File: src/rtl/qpu_ifu_prefetch_pkg.sv
// Shared sizes and helpers for the QPU instruction fetch unit.
package qpu_ifu_prefetch_pkg;

  localparam int QPU_PC_SIZE    = 32;
  localparam int QPU_INSTR_SIZE = 32;
  localparam int QPU_PC_INCR    = 4;

  // Width of a counter that must hold every value 0..max_val.
  function automatic int cnt_w(input int max_val);
    return (max_val < 1) ? 1 : $clog2(max_val + 1);
  endfunction

endpackage

File: src/rtl/qpu_ifu_ibuf.sv
// Prefetch buffer: synchronous FIFO with a registered head entry and a
// single-cycle clear.
module qpu_ifu_ibuf
  import qpu_ifu_prefetch_pkg::*;
#(
  parameter int DW    = 64,
  parameter int DEPTH = 4
) (
  input  logic                    clk,
  input  logic                    rst_n,
  input  logic                    push,
  input  logic [DW-1:0]           push_data,
  input  logic                    pop,
  input  logic                    clear,
  output logic [cnt_w(DEPTH)-1:0] count,
  output logic [DW-1:0]           head
);

  localparam int AW = (DEPTH > 1) ? $clog2(DEPTH) : 1;
  localparam int CW = cnt_w(DEPTH);

  logic [DW-1:0] mem [DEPTH];
  logic [AW-1:0] wr_ptr, rd_ptr, rd_ptr_nxt;
  logic [CW-1:0] count_after_pop;
  logic          do_pop;

  function automatic logic [AW-1:0] ptr_inc(input logic [AW-1:0] p);
    return (p == AW'(DEPTH - 1)) ? '0 : p + AW'(1);
  endfunction

  assign do_pop          = pop && (count != '0);
  assign rd_ptr_nxt      = do_pop ? ptr_inc(rd_ptr) : rd_ptr;
  assign count_after_pop = count - CW'(do_pop);

  // NOTE: sequential state uses <= so every register samples pre-edge values.
  always_ff @(posedge clk or negedge rst_n) begin
    if (!rst_n) begin
      wr_ptr <= '0;
      rd_ptr <= '0;
      count  <= '0;
      head   <= '0;
    end else if (clear) begin
      wr_ptr <= '0;
      rd_ptr <= '0;
      count  <= '0;
    end else begin
      assert (!(push && count == CW'(DEPTH)));
      if (push) wr_ptr <= ptr_inc(wr_ptr);
      rd_ptr <= rd_ptr_nxt;
      count  <= count_after_pop + CW'(push);
      // Head bypasses the array when the incoming entry becomes the oldest.
      if (push && count_after_pop == '0) head <= push_data;
      else if (do_pop)                   head <= mem[rd_ptr_nxt];
    end
  end

  // NOTE: storage is not reset; pointers and count alone define valid entries.
  always_ff @(posedge clk) begin
    if (push && !clear) mem[wr_ptr] <= push_data;
  end

endmodule

File: src/rtl/qpu_ifu_prefetch.sv
// QPU instruction fetch unit: credit-limited prefetch into a small buffer,
// with reset vector, flush redirect (stale responses dropped) and halt.
module qpu_ifu_prefetch
  import qpu_ifu_prefetch_pkg::*;
#(
  parameter int PC_W       = QPU_PC_SIZE,
  parameter int INSTR_W    = QPU_INSTR_SIZE,
  parameter int PC_INCR    = QPU_PC_INCR,
  parameter int OUTS_MAX   = 2,
  parameter int IBUF_DEPTH = 4
) (
  input  logic               clk,
  input  logic               rst_n,
  input  logic [PC_W-1:0]    pc_rtvec,
  output logic               ifu_req_valid,
  input  logic               ifu_req_ready,
  output logic [PC_W-1:0]    ifu_req_pc,
  output logic               ifu_req_seq,
  input  logic               ifu_rsp_valid,
  output logic               ifu_rsp_ready,
  input  logic [INSTR_W-1:0] ifu_rsp_instr,
  output logic               ifu_o_valid,
  input  logic               ifu_o_ready,
  output logic [INSTR_W-1:0] ifu_o_ir,
  output logic [PC_W-1:0]    ifu_o_pc,
  input  logic               pipe_flush_req,
  input  logic [PC_W-1:0]    pipe_flush_pc,
  output logic               pipe_flush_ack,
  input  logic               ifu_halt_req,
  output logic               ifu_halt_ack,
  output logic [PC_W-1:0]    inspect_pc
);

  localparam int OW = cnt_w(OUTS_MAX);
  localparam int BW = cnt_w(IBUF_DEPTH);
  localparam int SW = cnt_w(OUTS_MAX + IBUF_DEPTH);
  localparam int DW = INSTR_W + PC_W;

  logic            first_r, redir_r, halt_ack_r;
  logic [PC_W-1:0] req_pc_r, rsp_pc_r, req_pc_nxt;
  logic [OW-1:0]   outs_cnt, drop_cnt;
  logic [BW-1:0]   buf_cnt;
  logic [DW-1:0]   buf_head;
  logic [SW-1:0]   credit_sum;
  logic            req_hs, rsp_drop, buf_push, buf_pop;

  assign req_pc_nxt     = first_r ? pc_rtvec : req_pc_r;
  assign ifu_req_pc     = {req_pc_nxt[PC_W-1:1], 1'b0};
  assign ifu_req_seq    = ~first_r & ~redir_r;
  assign inspect_pc     = req_pc_nxt;
  assign ifu_rsp_ready  = 1'b1;
  assign pipe_flush_ack = 1'b1;
  assign ifu_halt_ack   = halt_ack_r;

  // In-flight plus buffered never exceeds the buffer, so responses always fit.
  assign credit_sum    = SW'(outs_cnt) + SW'(buf_cnt);
  assign ifu_req_valid = rst_n & ~pipe_flush_req & ~ifu_halt_req & ~halt_ack_r
                       & (outs_cnt < OW'(OUTS_MAX))
                       & (credit_sum < SW'(IBUF_DEPTH));
  assign req_hs        = ifu_req_valid & ifu_req_ready;

  assign rsp_drop    = pipe_flush_req | (drop_cnt != '0);
  assign buf_push    = ifu_rsp_valid & ~rsp_drop;
  assign ifu_o_valid = (buf_cnt != '0) & ~halt_ack_r;
  assign buf_pop     = ifu_o_valid & ifu_o_ready & ~pipe_flush_req;
  assign {ifu_o_ir, ifu_o_pc} = buf_head;

  qpu_ifu_ibuf #(
    .DW    (DW),
    .DEPTH (IBUF_DEPTH)
  ) u_ibuf (
    .clk       (clk),
    .rst_n     (rst_n),
    .push      (buf_push),
    .push_data ({ifu_rsp_instr, rsp_pc_r}),
    .pop       (buf_pop),
    .clear     (pipe_flush_req),
    .count     (buf_cnt),
    .head      (buf_head)
  );

  always_ff @(posedge clk or negedge rst_n) begin
    if (!rst_n) begin
      first_r    <= 1'b1;
      redir_r    <= 1'b0;
      halt_ack_r <= 1'b0;
      req_pc_r   <= '0;
      rsp_pc_r   <= '0;
      outs_cnt   <= '0;
      drop_cnt   <= '0;
    end else begin
      outs_cnt   <= outs_cnt + OW'(req_hs) - OW'(ifu_rsp_valid);
      halt_ack_r <= ifu_halt_req & (halt_ack_r | (outs_cnt == '0));
      if (pipe_flush_req) begin
        // outs_cnt already covers requests doomed by earlier flushes, so every
        // remaining in-flight response is stale.
        drop_cnt <= outs_cnt - OW'(ifu_rsp_valid);
        req_pc_r <= pipe_flush_pc;
        rsp_pc_r <= pipe_flush_pc;
        redir_r  <= 1'b1;
      end else begin
        if (ifu_rsp_valid && drop_cnt != '0) drop_cnt <= drop_cnt - OW'(1);
        if (buf_push) rsp_pc_r <= rsp_pc_r + PC_W'(PC_INCR);
        if (req_hs) begin
          req_pc_r <= ifu_req_pc + PC_W'(PC_INCR);
          first_r  <= 1'b0;
          redir_r  <= 1'b0;
          // Response PCs start at the (aligned) reset vector.
          if (first_r) rsp_pc_r <= ifu_req_pc;
        end
      end
    end
  end

endmodule
File: config.mk
export PLATFORM = ihp-sg13g2
export DESIGN_NAME = qpu_ifu_prefetch
export DESIGN_NICKNAME = d
export VERILOG_FILES = /design/src/rtl/qpu_ifu_prefetch_pkg.sv /design/src/rtl/qpu_ifu_ibuf.sv /design/src/rtl/qpu_ifu_prefetch.sv
export SDC_FILE = /design/constraint.sdc
export NUM_CORES = 1
export LEC_CHECK = 0
export BUFFER_PORTS_ARGS = -buffer_cell sg13g2_buf_2
export CAP_MARGIN = 20
export CORE_ASPECT_RATIO = 1.2
export CORE_MARGIN = 20
export CORE_UTILIZATION = 30
export CTS_CLUSTER_SIZE = 5
export DETAILED_ROUTE_END_ITERATION = 16
export PLACE_DENSITY_LB_ADDON = 0.08
export SLEW_MARGIN = 20
export SYNTH_ARGS = -nofsm -noshare
export SYNTH_HDL_FRONTEND = slang
export SYNTH_SLANG_ARGS = --single-unit
File: constraint.sdc
create_clock -name clk -period 4.2 [get_ports clk]
set_input_delay 0.63 -clock clk [delete_from_list [all_inputs] [get_ports clk]]
set_output_delay 0.63 -clock clk [all_outputs]
set_load 0.01 [all_outputs]
* Yosys cells after proc, flatten, opt, wreduce, memory -nomap -nowiden *
Memories as Yosys holds them, arrays and structs flattened.
Cells that the tools add are included.

word-level totals
  RAM bits = 256
  memories kept = 1
  word-level logic and storage cells = 84
  output and inout bits = 134
  bits in registers = 142

memories
  name        depth  bits a word  read ports  clocked after Yosys merged registers in  write ports  RTL line            RTL
  u_ibuf.mem  4      64           1           0                                        1            qpu_ifu_ibuf.sv:22  logic [DW-1:0] mem [DEPTH];

cells by class
  multiplexer cells = 22
  equal/unequal tests = 2
  magnitude comparators = 2
  bitwise logic cells = 20
  add/subtract/negate cells = 11
  reductions and logical operators = 15

operators by type and width
  operator                                       number
  2-to-1 mux 32 bit                              7
  2-to-1 mux 64 bit                              2
  adder 32 x 3 -> 32 bit, second input constant  2
  2-to-1 mux 2 bit                               8
  AND 1 bit                                      12
  nonzero test 2 bit                             5
  NOT 1 bit                                      6
  adder 2 x 1 -> 2 bit, second input constant    2
  equality test 2 bit, second input constant     2
  logical AND 1 bit                              4
  2-to-1 mux 1 bit                               4
  AND reduction 2 bit                            2
  subtractor 2 x 1 -> 2 bit                      2
  adder 2 x 3 -> 3 bit                           1
  adder 3 x 1 -> 3 bit                           1
  zero test 3 bit                                1
  < comparator 3 bit, second input constant      1
  2-to-1 mux 3 bit                               1
  nonzero test 3 bit                             1
  subtractor 3 x 1 -> 3 bit                      1
  adder 2 x 1 -> 2 bit                           1
  zero test 2 bit                                1
  < comparator 2 bit, second input constant      1
  bitwise OR 1 bit                               2
  2 further kinds                                2

* Logic depth before layout (Yosys ltp) *
Gate-level depths: netlist (run 1).

  word-level depth = 10
  gate-level depth with buffers = 10
  depth with buffers taken out = 6

* Hierarchy *
From an unflattened synthesis (run 1), not the netlist that was laid out.

second synthesis, totals
  cell total of the unflattened synthesis = 2436
  area total of the unflattened synthesis = 41903.2 µm²

by module, submodules not included
  module            instances  cells each  seq. area each (µm²)  area each (µm²)
  qpu_ifu_ibuf      1          1870        16019.3               33057.8
  qpu_ifu_prefetch  1          566         3478.2                8845.4

* Worst setup path after synthesis (run 1) *
OpenSTA, ideal clock, no wires.

  path kind = input-to-reg
  start = input port pipe_flush_req
  end = register rsp_pc_r[31]
  setup time = 0.122 ns
  setup slack = 2.394 ns
  arrival = 1.683 ns
  stages on the path = 10
  path through = buf_8 -> nand3b_1 -> buf_4 -> or3_1 -> buf_4 -> or3_2 -> buf_1 -> nor4_1 -> xnor2_1 -> o21ai_1

between the ends
  longest elaborated chain between the ends = 9
  elaborated cells on any way between the ends = 14
  those cells by class = 4 x mux; 10 x bitwise

RTL lines
  what                        RTL line                 RTL
  from (decl)                 qpu_ifu_prefetch.sv:26   input logic pipe_flush_req,
  NOT 1 bit (no source line)  -
  AND 1 bit (3 in a row)      qpu_ifu_prefetch.sv:57   assign ifu_req_valid = rst_n & ~pipe_flush_req & ~ifu_halt_req & ~halt_ack_r
  AND 1 bit                   qpu_ifu_prefetch.sv:58   & (outs_cnt < OW'(OUTS_MAX))
  AND 1 bit                   qpu_ifu_prefetch.sv:59   & (credit_sum < SW'(IBUF_DEPTH));
  AND 1 bit                   qpu_ifu_prefetch.sv:60   assign req_hs = ifu_req_valid & ifu_req_ready;
  2-to-1 mux 32 bit           qpu_ifu_prefetch.sv:104  if (req_hs) begin
  2-to-1 mux 32 bit (*)       qpu_ifu_prefetch.sv:94   if (pipe_flush_req) begin
  to (signal assigned)        qpu_ifu_prefetch.sv:99   rsp_pc_r <= pipe_flush_pc;
  to (signal assigned)        qpu_ifu_prefetch.sv:103  if (buf_push) rsp_pc_r <= rsp_pc_r + PC_W'(PC_INCR);
  to (signal assigned)        qpu_ifu_prefetch.sv:109  if (first_r) rsp_pc_r <= ifu_req_pc;
  to (decl)                   qpu_ifu_prefetch.sv:40   logic [PC_W-1:0] req_pc_r, rsp_pc_r, req_pc_nxt;

Mark *: on every way between the ends. The rest lies on a longest branch, timed or not.
A chain may end at the register's enable or synchronous reset.

* Final worst setup path (run 1) *
  start = register first_r
  end = output port ifu_req_pc[27]

between the ends
  longest elaborated chain between the ends = 1

RTL lines
  what                    RTL line                 RTL
  from (decl)             qpu_ifu_prefetch.sv:39   logic first_r, redir_r, halt_ack_r;
  from (signal assigned)  qpu_ifu_prefetch.sv:84   first_r <= 1'b1;
  from (signal assigned)  qpu_ifu_prefetch.sv:106  first_r <= 1'b0;
  2-to-1 mux 32 bit       qpu_ifu_prefetch.sv:47   assign req_pc_nxt = first_r ? pc_rtvec : req_pc_r;
  to (decl)               qpu_ifu_prefetch.sv:17   output logic [PC_W-1:0] ifu_req_pc,

No other way between the ends.

==> results of run 1 <==
==> state kept, by name (all words and copies together) (netlist names) <==
signal	count
ifu_halt_ack	1
outs_cnt	2
u_ibuf.rd_ptr	2
req_pc_r	32
u_ibuf.wr_ptr	2
first_r	1
u_ibuf.mem	256
drop_cnt	2
rsp_pc_r	32
redir_r	1
u_ibuf.head	64
u_ibuf.count	3
==> power by group through the flow <==
| stage | logic, W | clock network [W] | registers [W] |
|---|---|---|---|
| floorplan | 0.00144 | 0 | 0.00717 |
| CTS | 0.00205 | 0.00482 | 0.00731 |
| global placement | 0.00203 | 0 | 0.00733 |
| global route | 0.00222 | 0.00498 | 0.00739 |
| finish | 0.00200 | 0.00474 | 0.00728 |
| detailed placement | 0.00204 | 0 | 0.00734 |
==> synthesized netlist by cell type, types with 10 or more instances <==
master           number
sg13g2_a21oi_1      136
sg13g2_buf_8         24
sg13g2_nand2_1       54
sg13g2_mux2_1       278
sg13g2_nor2b_1       70
sg13g2_mux4_1        64
sg13g2_nor4_1        18
sg13g2_buf_1        117
sg13g2_buf_2         76
sg13g2_dfrbpq_1     398
sg13g2_inv_1         20
sg13g2_and2_1        10
sg13g2_nand3_1       31
sg13g2_nor2_1        83
sg13g2_o21ai_1       95
sg13g2_xor2_1        20
sg13g2_a22oi_1       48
sg13g2_xnor2_1       42
sg13g2_nand4_1       15
sg13g2_buf_4         18
==> kinds of logic (layout without fill, tap and decap cells) <==
kind of cell / after synthesis / count (layout) / share of synthesized area, %
other cells: 2 / 259 / 0.0400
xor+xnor: 62 / 62 / 2.48
simple gates: 332 / 332 / 8.20
flops: 398 / 398 / 53.7
mux: 346 / 346 / 20.8
buf+inv: 258 / 525 / 7.20
compound gates: 287 / 287 / 7.50
==> per-stage QoR <==
stage	hold slack (ns)	power, W	utilization [%]	std cells
5_1_grt	0.300	0.0146	36.2	2209
4_1_cts	0.282	0.0142	36.2	2209
3_5_place_dp	0.276	0.00938	32.5	2111
6_report	0.281	0.0140	36.2	2209
3_3_place_gp	0.273	0.00936	32.5	2111
2_1_floorplan	0.262	0.00861	-	1942
==> path summary, 6_finish.rpt <==
check                                 start                to  slack [ns]  depth (start not counted)
max reg2reg                         first_r      req_pc_r[30]        1.98                          8
min in group asynchronous             rst_n       req_pc_r[9]        0.53                          1
min                        u_ibuf.mem[3][1]  u_ibuf.mem[3][1]        0.28                          2
max in group asynchronous             rst_n   u_ibuf.head[41]        2.39                          6
min reg2reg                u_ibuf.mem[3][1]  u_ibuf.mem[3][1]        0.28                          2
max                                 first_r    ifu_req_pc[27]        1.69                          7
==> cell type report <==
cell class / count / area, um^2 / area share (%)
Inverter: 20 / 109 / 0.251
Clock buffer: 97 / 4400 / 10.1
Clock inverter: 1 / 7.26 / 0.0167
Sequential cell: 398 / 19500 / 44.9
Tie cell: 259 / 1880 / 4.33
Multi-Input combinational cell: 1027 / 14200 / 32.6
Timing Repair Buffer: 407 / 3390 / 7.80
==> routing by layer <==
metal	wire (um)	up-vias	global-route usage, %
Metal1	-	7098	-
Metal2	38400	6148	15.0
Metal3	37900	109	12.0
Metal4	583	0	0.0196
Metal5	0	-	0
==> placed cells by master (no fill, tap or decap), types with 6 or more instances in the layout <==
master	count
sg13g2_a21o_1	6
sg13g2_a21oi_1	136
sg13g2_a22oi_1	48
sg13g2_and2_1	10
sg13g2_and3_1	8
sg13g2_buf_1	171
sg13g2_buf_16	97
sg13g2_buf_2	235
sg13g2_dfrbpq_1	398
sg13g2_inv_1	20
sg13g2_mux2_1	278
sg13g2_mux4_1	64
sg13g2_nand2_1	54
sg13g2_nand2b_1	6
sg13g2_nand3_1	31
sg13g2_nand3b_1	6
sg13g2_nand4_1	15
sg13g2_nor2_1	83
sg13g2_nor2b_1	70
sg13g2_nor3_1	8
sg13g2_nor4_1	18
sg13g2_o21ai_1	95
sg13g2_tiehi	258
sg13g2_xnor2_1	42
sg13g2_xor2_1	20
==> critical path, stage by stage, from the launching register on <==
cell and delay [ns]:
sg13g2_dfrbpq_1 0.24, sg13g2_buf_1 0.19, sg13g2_buf_1 0.17, sg13g2_buf_1 0.16
sg13g2_buf_1 0.20, sg13g2_buf_1 0.22, sg13g2_mux2_1 0.26, sg13g2_buf_2 0.11
==> impl_summary.txt, run 1 <==
----------------------------------------------------
[CTS]
  Clock tree from TritonCTS ... done
  TritonCTS buffer count ... 97
  Hold Buf Count CTS ... 0
  Cell at the root of the clock tree ... sg13g2_buf_16
  Clk slew on worst S/H paths ... approximately 0.02 ns
  Post-CTS resize count ... 0
  Later-pin clock latency in the skew report ... 0.33 ns
  Clock sink count ... 398
  H-tree level count ... 4
  Worst-case clock buffer depth ... 3
  Post CTS Setup Buffer Count ... 0

[Placement]
  Minimum setup slack after placement ... 1.75 ns
  Detail Placement HPWL ... 59.6 mm
  Cell area after placement ... 39000 um^2
  Final estimated routing congestion in global placement ... 0.584
  Number of I/O port buffers ... 233

[Pwr]
  Sequential share of power ... 51.9%
  Clock Power Share ... 33.8%
  P_int ... 0.0113 W
  Power per cell area ... 323 nW/um^2
  Leak ... 5050 nW
  Maximum VDD drop ... roughly 2.4 mV
  Combinational cell fraction of total power ... 14.3%
  Switching part of the total ... 19.1%
  Psw ... between 0.002 and 0.003 W

[Final layout]
  Layout filler cell count ... 7481
  Share of final-layout standard cells stronger than drive strength 1 ... 15.8%
  Antenna cells ... 0
  Area overhead of the layout relative to synthesis ... 19.7%
  Net count reported at finish ... 2313
  Final std cell area, no fill ... roughly 43000 um^2

[Setup path]
  Worst setup SP type ... register
  Arr. time, crit path ... 1.88 ns
  Biggest fanout along the worst timing path ... 8
  CP required ... 3.57 ns
  Classification of the worst setup path ... reg -> out
  Endpoint kind of the worst setup timing path ... primary output

[Synth]
  Distinct cell type count of the synthesized netlist ... 41
  Part of the Yosys area used for sequential elements ... 53.7%
  Mean instance size in the synthesized netlist ... 21.5 um^2
  Yosys reg bits ... ~400
  Most used flip-flop cell after synthesis ... sg13g2_dfrbpq_1
  Number of instances in the synthesized netlist ... 1685
  Area contributors post-synth ... sg13g2_dfrbpq_1 54%, sg13g2_mux2_1 14%, sg13g2_mux4_1 6.7%
  Cell type with the largest total area after synthesis ... sg13g2_dfrbpq_1
  Post-synthesis instance area ... 36300 um^2
  Top-area cell type share of the netlist area ... 53.7%
  Yosys warning total ... 1

[Timing]
  Hold violation count in the final report ... 0
  Final count of negative-setup-slack endpoints ... 0
  Setup_tns ... 0 ns
  Setup slack after layout ... 1.69 ns
  Worst slew margin relative to its limit ... 73.3%
  Actual slew at the worst max-slew pin ... 0.670 ns
  Post-route clock skew ... 0.00711 ns
  Fin crit share ... 59.7%
  Number of max-fanout violations in the final report ... 1
  Max Slew Vio Count ... 0
  RSZ-0062 raised after global routing ... false
  Minimum clock period after layout ... between 2 and 3 ns
  Maximum operating frequency ... around 400 MHz

[Routing]
  Total vias in the final route ... roughly 13000
  DRT antenna net count ... 0
  Routed wire per std cell ... 34.8 um
  Mean number of vias per cell ... about 6.0
  Total wire length ... about 77 mm
  Remaining routing DRC violations ... 0
  DRT iter0 DRCs ... a little under 400
  DR pass1 iterations ... 4

[Global routing]
  Number of antenna violations at the first check in global routing ... 0
  Via count of the first global-routing pass ... 14822
  Pin count of the biggest net entering global routing ... 17
  Global routing usage summed across all routing layers ... about 6.7%
  Global route overflow ... 0
  Wire length of the first global-routing pass ... 114 mm

[Floorplan]
  FP Rows ... 100
  Initial Utilization ... between 30 and 40%
  Number of well taps ... 0
  Die boundary width ... 357 um
  Number of primary I/O pins ... 237
  Area enclosed by the die boundary ... 150000 um^2
  Die boundary height ... 421 um
  Area of the core ... 120000 um^2

[Status]
  Violated checks ... fanout limit
  Result of the run ... complete, but fails checks

[Run]
  Maximum Capacitance Violations ... 0

[Hold path]
  Path type of the worst min-delay path ... reg -> reg

----------------------------------------------------
Power figures use the tool's default switching activity.
==> run 2, diff against run 1 <==
- clock period: 4.2 -> 2.57 ns (I/O delays scaled with it)
==> impl_summary.txt, run 2 (same netlist as run 1, synthesis figures left out) <==
----------------------------------------------------
[Status]
  Result of the run ... complete, but fails checks
  Violated checks ... fanout limit

[Setup path]
  Top cell by count, worst path ... sg13g2_buf_1
  Cells along the critical path ... buf_1 > nor2b_1 > a21oi_1 > inv_1 > buf_1 > buf_2
  Worst setup SP type ... register
  R2R setup slack ... 0.70 ns (-1.28 ns)
  Highest-delay cell along the critical path ... sg13g2_a21oi_1
  Startpoint of the worst register-to-register path ... first_r
  CP required ... 2.18 ns (-1.39 ns)
  Classification of the worst setup path ... reg -> out
  Biggest fanout along the worst timing path ... 8 (unchanged)
  Arr. time, crit path ... 1.67 ns (-0.21 ns)
  Endpoint kind of the worst setup timing path ... primary output
  Critical register-to-register path endpoint ... req_pc_r[27]
  Maximum cell stage delay along the critical path ... 0.37 ns (+0.11 ns)
  Worst Reg-to-Reg Cells ... 8 (unchanged)

[Timing]
  Max Slew Vio Count ... 0 (unchanged)
  Setup_tns ... 0 ns (unchanged)
  Minimum clock period after layout ... 2.06 ns
  Post-route clock skew ... 0.0151 ns (+0.00803 ns)
  Hold slack final ... 0.241 ns (-0.0397 ns)
  Hold violation count in the final report ... 0 (unchanged)
  Number of max-fanout violations in the final report ... 1 (unchanged)
  Worst slew margin relative to its limit ... 80.7% (+7.5 points)
  Final count of negative-setup-slack endpoints ... 0 (unchanged)
  Fin crit share ... between 80% and 90%
  Actual slew at the worst max-slew pin ... 0.483 ns (-0.187 ns)
  Maximum operating frequency ... 486 MHz
  RSZ-0062 raised after global routing ... false

[Final layout]
  Biggest regs ... u_ibuf.mem: 256 flops, u_ibuf.head: 64 flops
  Layout filler cell count ... 7389 (-1.2%)
  Share of final-layout standard cells stronger than drive strength 1 ... 16.9% (+1.1 points)
  Antenna cells ... 0 (unchanged)
  Final standard cell count with taps included and fillers excluded ... 2236 (+1.2%)
  Number of flip-flops under the largest register name ... 256 (unchanged)
  Net count reported at finish ... 2340 (+1.2%)
  Area overhead of the layout relative to synthesis ... 20.6%
  Most frequent cells in the layout ... 398 x sg13g2_dfrbpq_1, 278 x sg13g2_mux2_1, 258 x sg13g2_tiehi, 258 x sg13g2_buf_2, 169 x sg13g2_buf_1
  Reg with most FFs ... u_ibuf.mem
  Most frequent standard cell in the layout excluding fill and tap cells ... sg13g2_dfrbpq_1
  Final std cell area, no fill ... 43800 um^2 (+0.71%)

[Hold path]
  Worst Hold Endpoint ... ifu_halt_ack
  Path type of the worst min-delay path ... in -> reg
  Hold_sp ... ifu_halt_req
  Number of cells on the worst hold path ... 3 (+1)

[Floorplan]
  Die boundary width ... 357 um (unchanged)
  Initial Utilization ... 30.3% (unchanged)
  Area of the core ... 120000 um^2 (unchanged)
  Number of well taps ... 0 (unchanged)
  Area enclosed by the die boundary ... 150000 um^2 (unchanged)
  FP Rows ... 100 (unchanged)
  Die boundary height ... 421 um (unchanged)
  Number of primary I/O pins ... 237 (unchanged)

[Placement]
  Cells after DPL ... 2138 (+1.3%)
  Number of I/O port buffers ... 233 (unchanged)
  Final estimated routing congestion in global placement ... 0.589 (+0.72%)
  Cell area after placement ... 39300 um^2 (+0.79%)
  Detail Placement HPWL ... 59.4 mm (-0.30%)

[Routing]
  Mean number of vias per cell ... 5.97 (-1.2%)
  Remaining routing DRC violations ... 0 (unchanged)
  DR pass1 iterations ... 5 (+1)
  DRT antenna net count ... 0 (unchanged)
  Total wire length ... 77.3 mm (+0.50%)
  Total vias in the final route ... 13358 (+0.022%)
  Routed wire per std cell ... 34.6 um (-0.71%)
  DRT iter0 DRCs ... 464 (+17%)

[Pwr]
  Power per cell area ... 524 nW/um^2 (+62%)
  Maximum VDD drop ... 5.19 mV (+120%)
  Leak ... 5060 nW (about the same)
  Total power draw ... 0.0229 W (+63%)

[Global routing]
  Pin count of the biggest net entering global routing ... 17 (unchanged)
  Global routing usage summed across all routing layers ... 6.74% (+0.031 points)
  Via count of the first global-routing pass ... 14842 (+0.13%)
  Number of antenna violations at the first check in global routing ... 0 (unchanged)
  Wire length of the first global-routing pass ... 114 mm (+0.21%)
  Global route overflow ... 0 (unchanged)

[CTS]
  Post CTS Setup Buffer Count ... 0 (unchanged)
  TritonCTS buffer count ... 97 (unchanged)
  Cell at the root of the clock tree ... sg13g2_buf_16
  Clock sink count ... 398 (unchanged)
  Post-CTS resize count ... 0 (unchanged)
  Worst-case clock buffer depth ... 3 (unchanged)
  Clk slew on worst S/H paths ... 0.02 ns (about the same)
  Hold Buf Count CTS ... 0 (unchanged)
  H-tree level count ... 4 (unchanged)
  Later-pin clock latency in the skew report ... 0.34 ns (about the same)
  Clock tree from TritonCTS ... done

[Run]
  Maximum Capacitance Violations ... 0 (unchanged)

----------------------------------------------------
[run 2: cell count changes in the layout (fill, tap and decap cells not counted), sizes merged]
cell	delta
buf	+27
[run 2: final cells by class]
| class | instances | area [um^2] | share of cell area (%) |
|---|---|---|---|
| inverters | 20 | 109 | 0.249 |
| clock inverters | 1 | 7.26 | 0.0166 |
| tie cells | 259 | 1880 | 4.30 |
| multi-input cells | 1027 | 14200 | 32.4 |
| repair buffers | 434 | 3700 | 8.45 |
| flip-flops and latches | 398 | 19500 | 44.6 |
| clock buffers | 97 | 4400 | 10.1 |
[run 2: critical path: cells and delay by family (launching register included)]
kind	cells	cell delay, ns
DFF	1	0.27
buffers and inverters	4	0.64
AOI/OAI and AO/OA	1	0.37
and+or+nand+nor	1	0.06
[run 2: per-layer routing]
metal	vias up	track usage, %	part of all wire [%]	wire length (um)
Metal1	7156	-	-	-
Metal4	2	0	1.1	866
Metal5	-	0	0.0052	4
Metal2	6097	14.9	49	38100
Metal3	103	12.2	50	38400
[run 2: metrics by stage]
stage / utilization [%] / setup WS [ns]
after floorplan: - / 1.01
after global placement: 32.8 / 0.608
after detailed placement: 32.8 / 0.588
after CTS: 36.5 / 0.406
after global routing: 36.5 / 0.282
final: 36.5 / 0.513
[run 2: worst max-delay path by stage]
stage	slack, ns	startpoint	cells after the start	endpoint
after floorplan	1.01	pipe_flush_req	10	rsp_pc_r[31]
after global placement	0.61	pipe_flush_req	10	u_ibuf.head[39]
after detailed placement	0.59	pipe_flush_req	10	u_ibuf.head[39]
after CTS	0.41	first_r	6	inspect_pc[11]
after global routing	0.28	first_r	6	inspect_pc[11]
final	0.51	first_r	6	inspect_pc[11]
[run 2: power by group]
group	switching, W	total (W)	internal, W
Sequential	0.000735	0.0119	0.0111
Clock	0.00228	0.00775	0.00547
Combinational	0.00134	0.00330	0.00196
Total	0.00436	0.0229	0.0185
==> run 3, diff against run 2 <==
- ABC_AREA: default -> 1
- clock period: 2.57 -> 2 ns (I/O delays scaled with it)
==> impl_summary.txt, run 3 <==
----------------------------------------------------
[Setup path]
  Classification of the worst setup path ... reg -> reg
  Top cell by count, worst path ... sg13g2_buf_1
  Maximum cell stage delay along the critical path ... 0.20 ns (-0.17 ns)
  R2R setup slack ... -0.59 ns (-1.29 ns)
  Startpoint of the worst register-to-register path ... first_r
  Number of buffer and inverter instances along the worst setup path ... 30 (+26)
  Endpoint kind of the worst setup timing path ... register
  Highest-delay cell along the critical path ... sg13g2_dfrbpq_2
  CP required ... 2.22 ns (+0.04 ns)
  Critical register-to-register path endpoint ... rsp_pc_r[6]
  Arr. time, crit path ... 2.81 ns (+1.14 ns)
  Worst Reg-to-Reg Cells ... 33 (+25)
  Worst setup SP type ... register
  Biggest fanout along the worst timing path ... 4 (-4)
  Family with the most delay on the worst path ... buffers and inverters

[Timing]
  Post-route clock skew ... 0.0201 ns (+0.00491 ns)
  Setup slack after layout ... -0.587 ns (-1.10 ns)
  Hold violation count in the final report ... 0 (unchanged)
  Final count of negative-setup-slack endpoints ... 30 (+30)
  Actual slew at the worst max-slew pin ... 0.301 ns (-0.182 ns)
  Maximum operating frequency ... slightly below 400 MHz
  Hold slack final ... 0.141 ns (-0.0998 ns)
  RSZ-0062 raised after global routing ... true
  Worst slew margin relative to its limit ... 88.0% (+7.3 points)
  Setup_tns ... -7.53 ns (-7.53 ns)
  Max Slew Vio Count ... 0 (unchanged)
  Minimum clock period after layout ... about 2.6 ns
  Number of max-fanout violations in the final report ... 1 (unchanged)
  Fin crit share ... 129%

[Routing]
  DRT antenna net count ... 0 (unchanged)
  Total wire length ... 84.9 mm (+9.7%)
  Remaining routing DRC violations ... 0 (unchanged)
  Total vias in the final route ... 17237 (+29%)
  DR pass1 iterations ... 4 (-1)
  DRT iter0 DRCs ... 609 (+31%)
  Mean number of vias per cell ... 5.45 (-8.8%)
  Routed wire per std cell ... 26.8 um (-22%)

[Placement]
  Number of I/O port buffers ... 233 (unchanged)
  Minimum setup slack after placement ... -0.651 ns (-1.24 ns)
  Detail Placement HPWL ... 66.3 mm (+12%)
  Final estimated routing congestion in global placement ... 0.570 (-3.1%)

[Floorplan]
  Die boundary height ... 417 um (-1.1%)
  FP Rows ... 98 (-2.0%)
  Area of the core ... 116000 um^2 (-3.2%)
  Initial Utilization ... 30.5% (+0.27 points)
  Die boundary width ... 354 um (-1.0%)
  Number of primary I/O pins ... 237 (unchanged)
  Area enclosed by the die boundary ... 147000 um^2 (-2.1%)
  Number of well taps ... 0 (unchanged)

[Synth]
  Area share of xor/xnor cells in the synthesized design ... 1.23% (-1.3 points)
  Number of instances in the synthesized netlist ... 2316 (+37%)
  Area contributors post-synth ... sg13g2_dfrbpq_1 55%, sg13g2_o21ai_1 11%, sg13g2_nand2_1 11%
  Top-area cell type share of the netlist area ... 55.0% (+1.3 points)
  Most frequent cells after synthesis ... 514 x sg13g2_nand2_1, 428 x sg13g2_o21ai_1, 398 x sg13g2_dfrbpq_1, 213 x sg13g2_inv_1, 198 x sg13g2_buf_1
  Most instantiated library cell after synthesis ... sg13g2_nand2_1
  Mean instance size in the synthesized netlist ... 15.3 um^2 (-29%)
  Most used flip-flop cell after synthesis ... sg13g2_dfrbpq_1
  Yosys reg bits ... 398 (unchanged)
  Mux contribution to synthesized area ... 0.666% (-20 points)
  Main combinational cell family by area after synthesis ... compound AO/OA/AOI/OAI gates
  Post-synthesis compound-gate area fraction ... 18.7% (+11 points)
  Post-synthesis instance area ... 35400 um^2 (-2.3%)
  Cell type with the largest total area after synthesis ... sg13g2_dfrbpq_1
  Share of synthesized cell area in and, or, nand and nor gates ... 15.9% (+7.7 points)
  Yosys warning total ... 1 (unchanged)
  Part of the Yosys area used for sequential elements ... 55.0% (+1.3 points)
  Distinct cell type count of the synthesized netlist ... 34 (-17%)

[Run]
  Maximum Capacitance Violations ... 0 (unchanged)

[CTS]
  Clock tree from TritonCTS ... done
  Clock sink count ... 398 (unchanged)
  Later-pin clock latency in the skew report ... 0.34 ns (about the same)
  Cell at the root of the clock tree ... sg13g2_buf_16
  H-tree level count ... 4 (unchanged)
  Clk slew on worst S/H paths ... 0.02 ns (about the same)
  TritonCTS buffer count ... 97 (unchanged)
  Worst-case clock buffer depth ... 3 (unchanged)

[Hold path]
  Path type of the worst min-delay path ... in -> reg
  Number of cells on the worst hold path ... 3 (unchanged)
  Hold_sp ... pipe_flush_pc[6]
  Worst Hold Endpoint ... rsp_pc_r[6]

[Pwr]
  Power per cell area ... 609 nW/um^2 (+16%)
  Maximum VDD drop ... 11.4 mV (+120%)
  Clock Power Share ... 34.9% (+1.1 points)
  Total power draw ... 0.0287 W (+25%)
  Combinational cell fraction of total power ... 14.8% (+0.4 points)
  Leak ... 4590 nW (-9.3%)
  P_int ... 0.0226 W (+22%)
  Switching part of the total ... 21.1% (+2.1 points)
  Psw ... 0.00604 W (+39%)
  Sequential share of power ... 50.2% (-1.5 points)

[Global routing]
  Wire length of the first global-routing pass ... 129 mm (+13%)
  Global route overflow ... 0 (unchanged)
  Grt Metal3 use ... 13.2% (+1.0 points)
  Most used routing layer in global routing ... Metal2
  Pin count of the biggest net entering global routing ... 17 (unchanged)
  Metal4 track demand over resource in global routing ... 0.101% (+0.10 points)
  Number of antenna violations at the first check in global routing ... 0 (unchanged)
  Metal2 demand-to-capacity share in global routing ... 17.1% (+2.2 points)
  Global routing usage summed across all routing layers ... 7.53% (+0.79 points)
  Via count of the first global-routing pass ... 18505 (+25%)

[Status]
  Result of the run ... complete, but fails checks
  Violated checks ... fanout limit, setup timing

[Final layout]
  Sequential cell area in the final layout ... 19500 um^2 (about the same)
  Area occupied by multi-input gates ... 13100 um^2 (-7.7%)
  Most frequent standard cell in the layout excluding fill and tap cells ... sg13g2_nand2_1
  Biggest regs ... u_ibuf.mem: 256 flops, u_ibuf.head: 64 flops
  Reg with most FFs ... u_ibuf.mem
  Area overhead of the layout relative to synthesis ... 32.7%
  Layout filler cell count ... 7385 (-0.054%)
  Number of flip-flops under the largest register name ... 256 (unchanged)
  Most frequent cells in the layout ... 506 x sg13g2_nand2_1, 428 x sg13g2_o21ai_1, 396 x sg13g2_dfrbpq_1, 327 x sg13g2_buf_1, 300 x sg13g2_buf_2
  Antenna cells ... 0 (unchanged)
  Net count reported at finish ... 3263 (+39%)
  Share of final-layout standard cells stronger than drive strength 1 ... 17.7% (+0.84 points)

----------------------------------------------------
run 3: cell count changes in the layout (fill, tap and decap cells not counted), sizes merged, moves of 36 or more:
cell	previous run	this run
mux4	64	0
a21oi	136	186
a22oi	48	88
buf	531	810
nand2	56	528
nand3	31	67
nor2b	71	5
o21ai	95	428
mux2	282	13
inv	21	220
run 3: how the worst max path moves through the flow:
stage                    to  cells after the start  slack (ns)        start
3_3_place_gp   req_pc_r[31]                     23       -0.66  pc_rtvec[4]
2_1_floorplan  req_pc_r[31]                     24       -0.42  pc_rtvec[4]
4_1_cts        req_pc_r[31]                     22       -0.50      first_r
3_5_place_dp   req_pc_r[31]                     23       -0.65  pc_rtvec[4]
5_1_grt        req_pc_r[31]                     23       -0.75      first_r
6_report        rsp_pc_r[6]                     33       -0.59      first_r
run 3: tightest hold or removal path: cells and delay by family:
kind,cells,cell delay (ns)
and+or+nand+nor,1,0.04
AOI/OAI and AO/OA,1,0.04
buffers and inverters,1,0.06
run 3: per-layer routing:
metal / wire, um / share of wire (%)
Metal4: 693 / 0.82
Metal5: 0 / 0
Metal3: 41300 / 49
Metal2: 42900 / 51
run 3: final cells by class:
class / instances / share of cell area [%]
clock buffers: 101 / 9.42
clock inverters: 1 / 0.0154
inverters: 219 / 2.70
multi-input cells: 1476 / 27.8
flip-flops and latches: 398 / 41.5
tie cells: 259 / 4.00
repair buffers: 709 / 14.6
run 3: logic make-up after synthesis:
family,after synthesis
AND/OR/NAND/NOR,724
flip-flops,398
XOR/XNOR,30
buffers and inverters,440
other,2
AO/OA/AOI/OAI,709
multiplexers,13
run 3: repair_timing:
action,4_1_cts,5_1_grt
hold buffers,0,0
setup endpoints to repair,61,74
gates resized for setup,30,38
setup buffers,82,12
pin swaps,10,9
run 3: metrics by stage:
stage	cell area [um^2]	utilization [%]	cells
2_1_floorplan	37400	-	2573
3_3_place_gp	41900	36.1	3000
3_5_place_dp	41900	36.1	3000
4_1_cts	47000	40.4	3179
5_1_grt	47000	40.5	3163
6_report	47000	40.5	3163
run 3: power groups by stage:
stage | sequential, W | clock [W] | combinational [W]
4_1_cts | 0.0144 | 0.0102 | 0.00434
2_1_floorplan | 0.0144 | 0 | 0.00242
6_report | 0.0144 | 0.0100 | 0.00425
3_3_place_gp | 0.0144 | 0 | 0.00424
5_1_grt | 0.0146 | 0.0105 | 0.00486
3_5_place_dp | 0.0145 | 0 | 0.00428
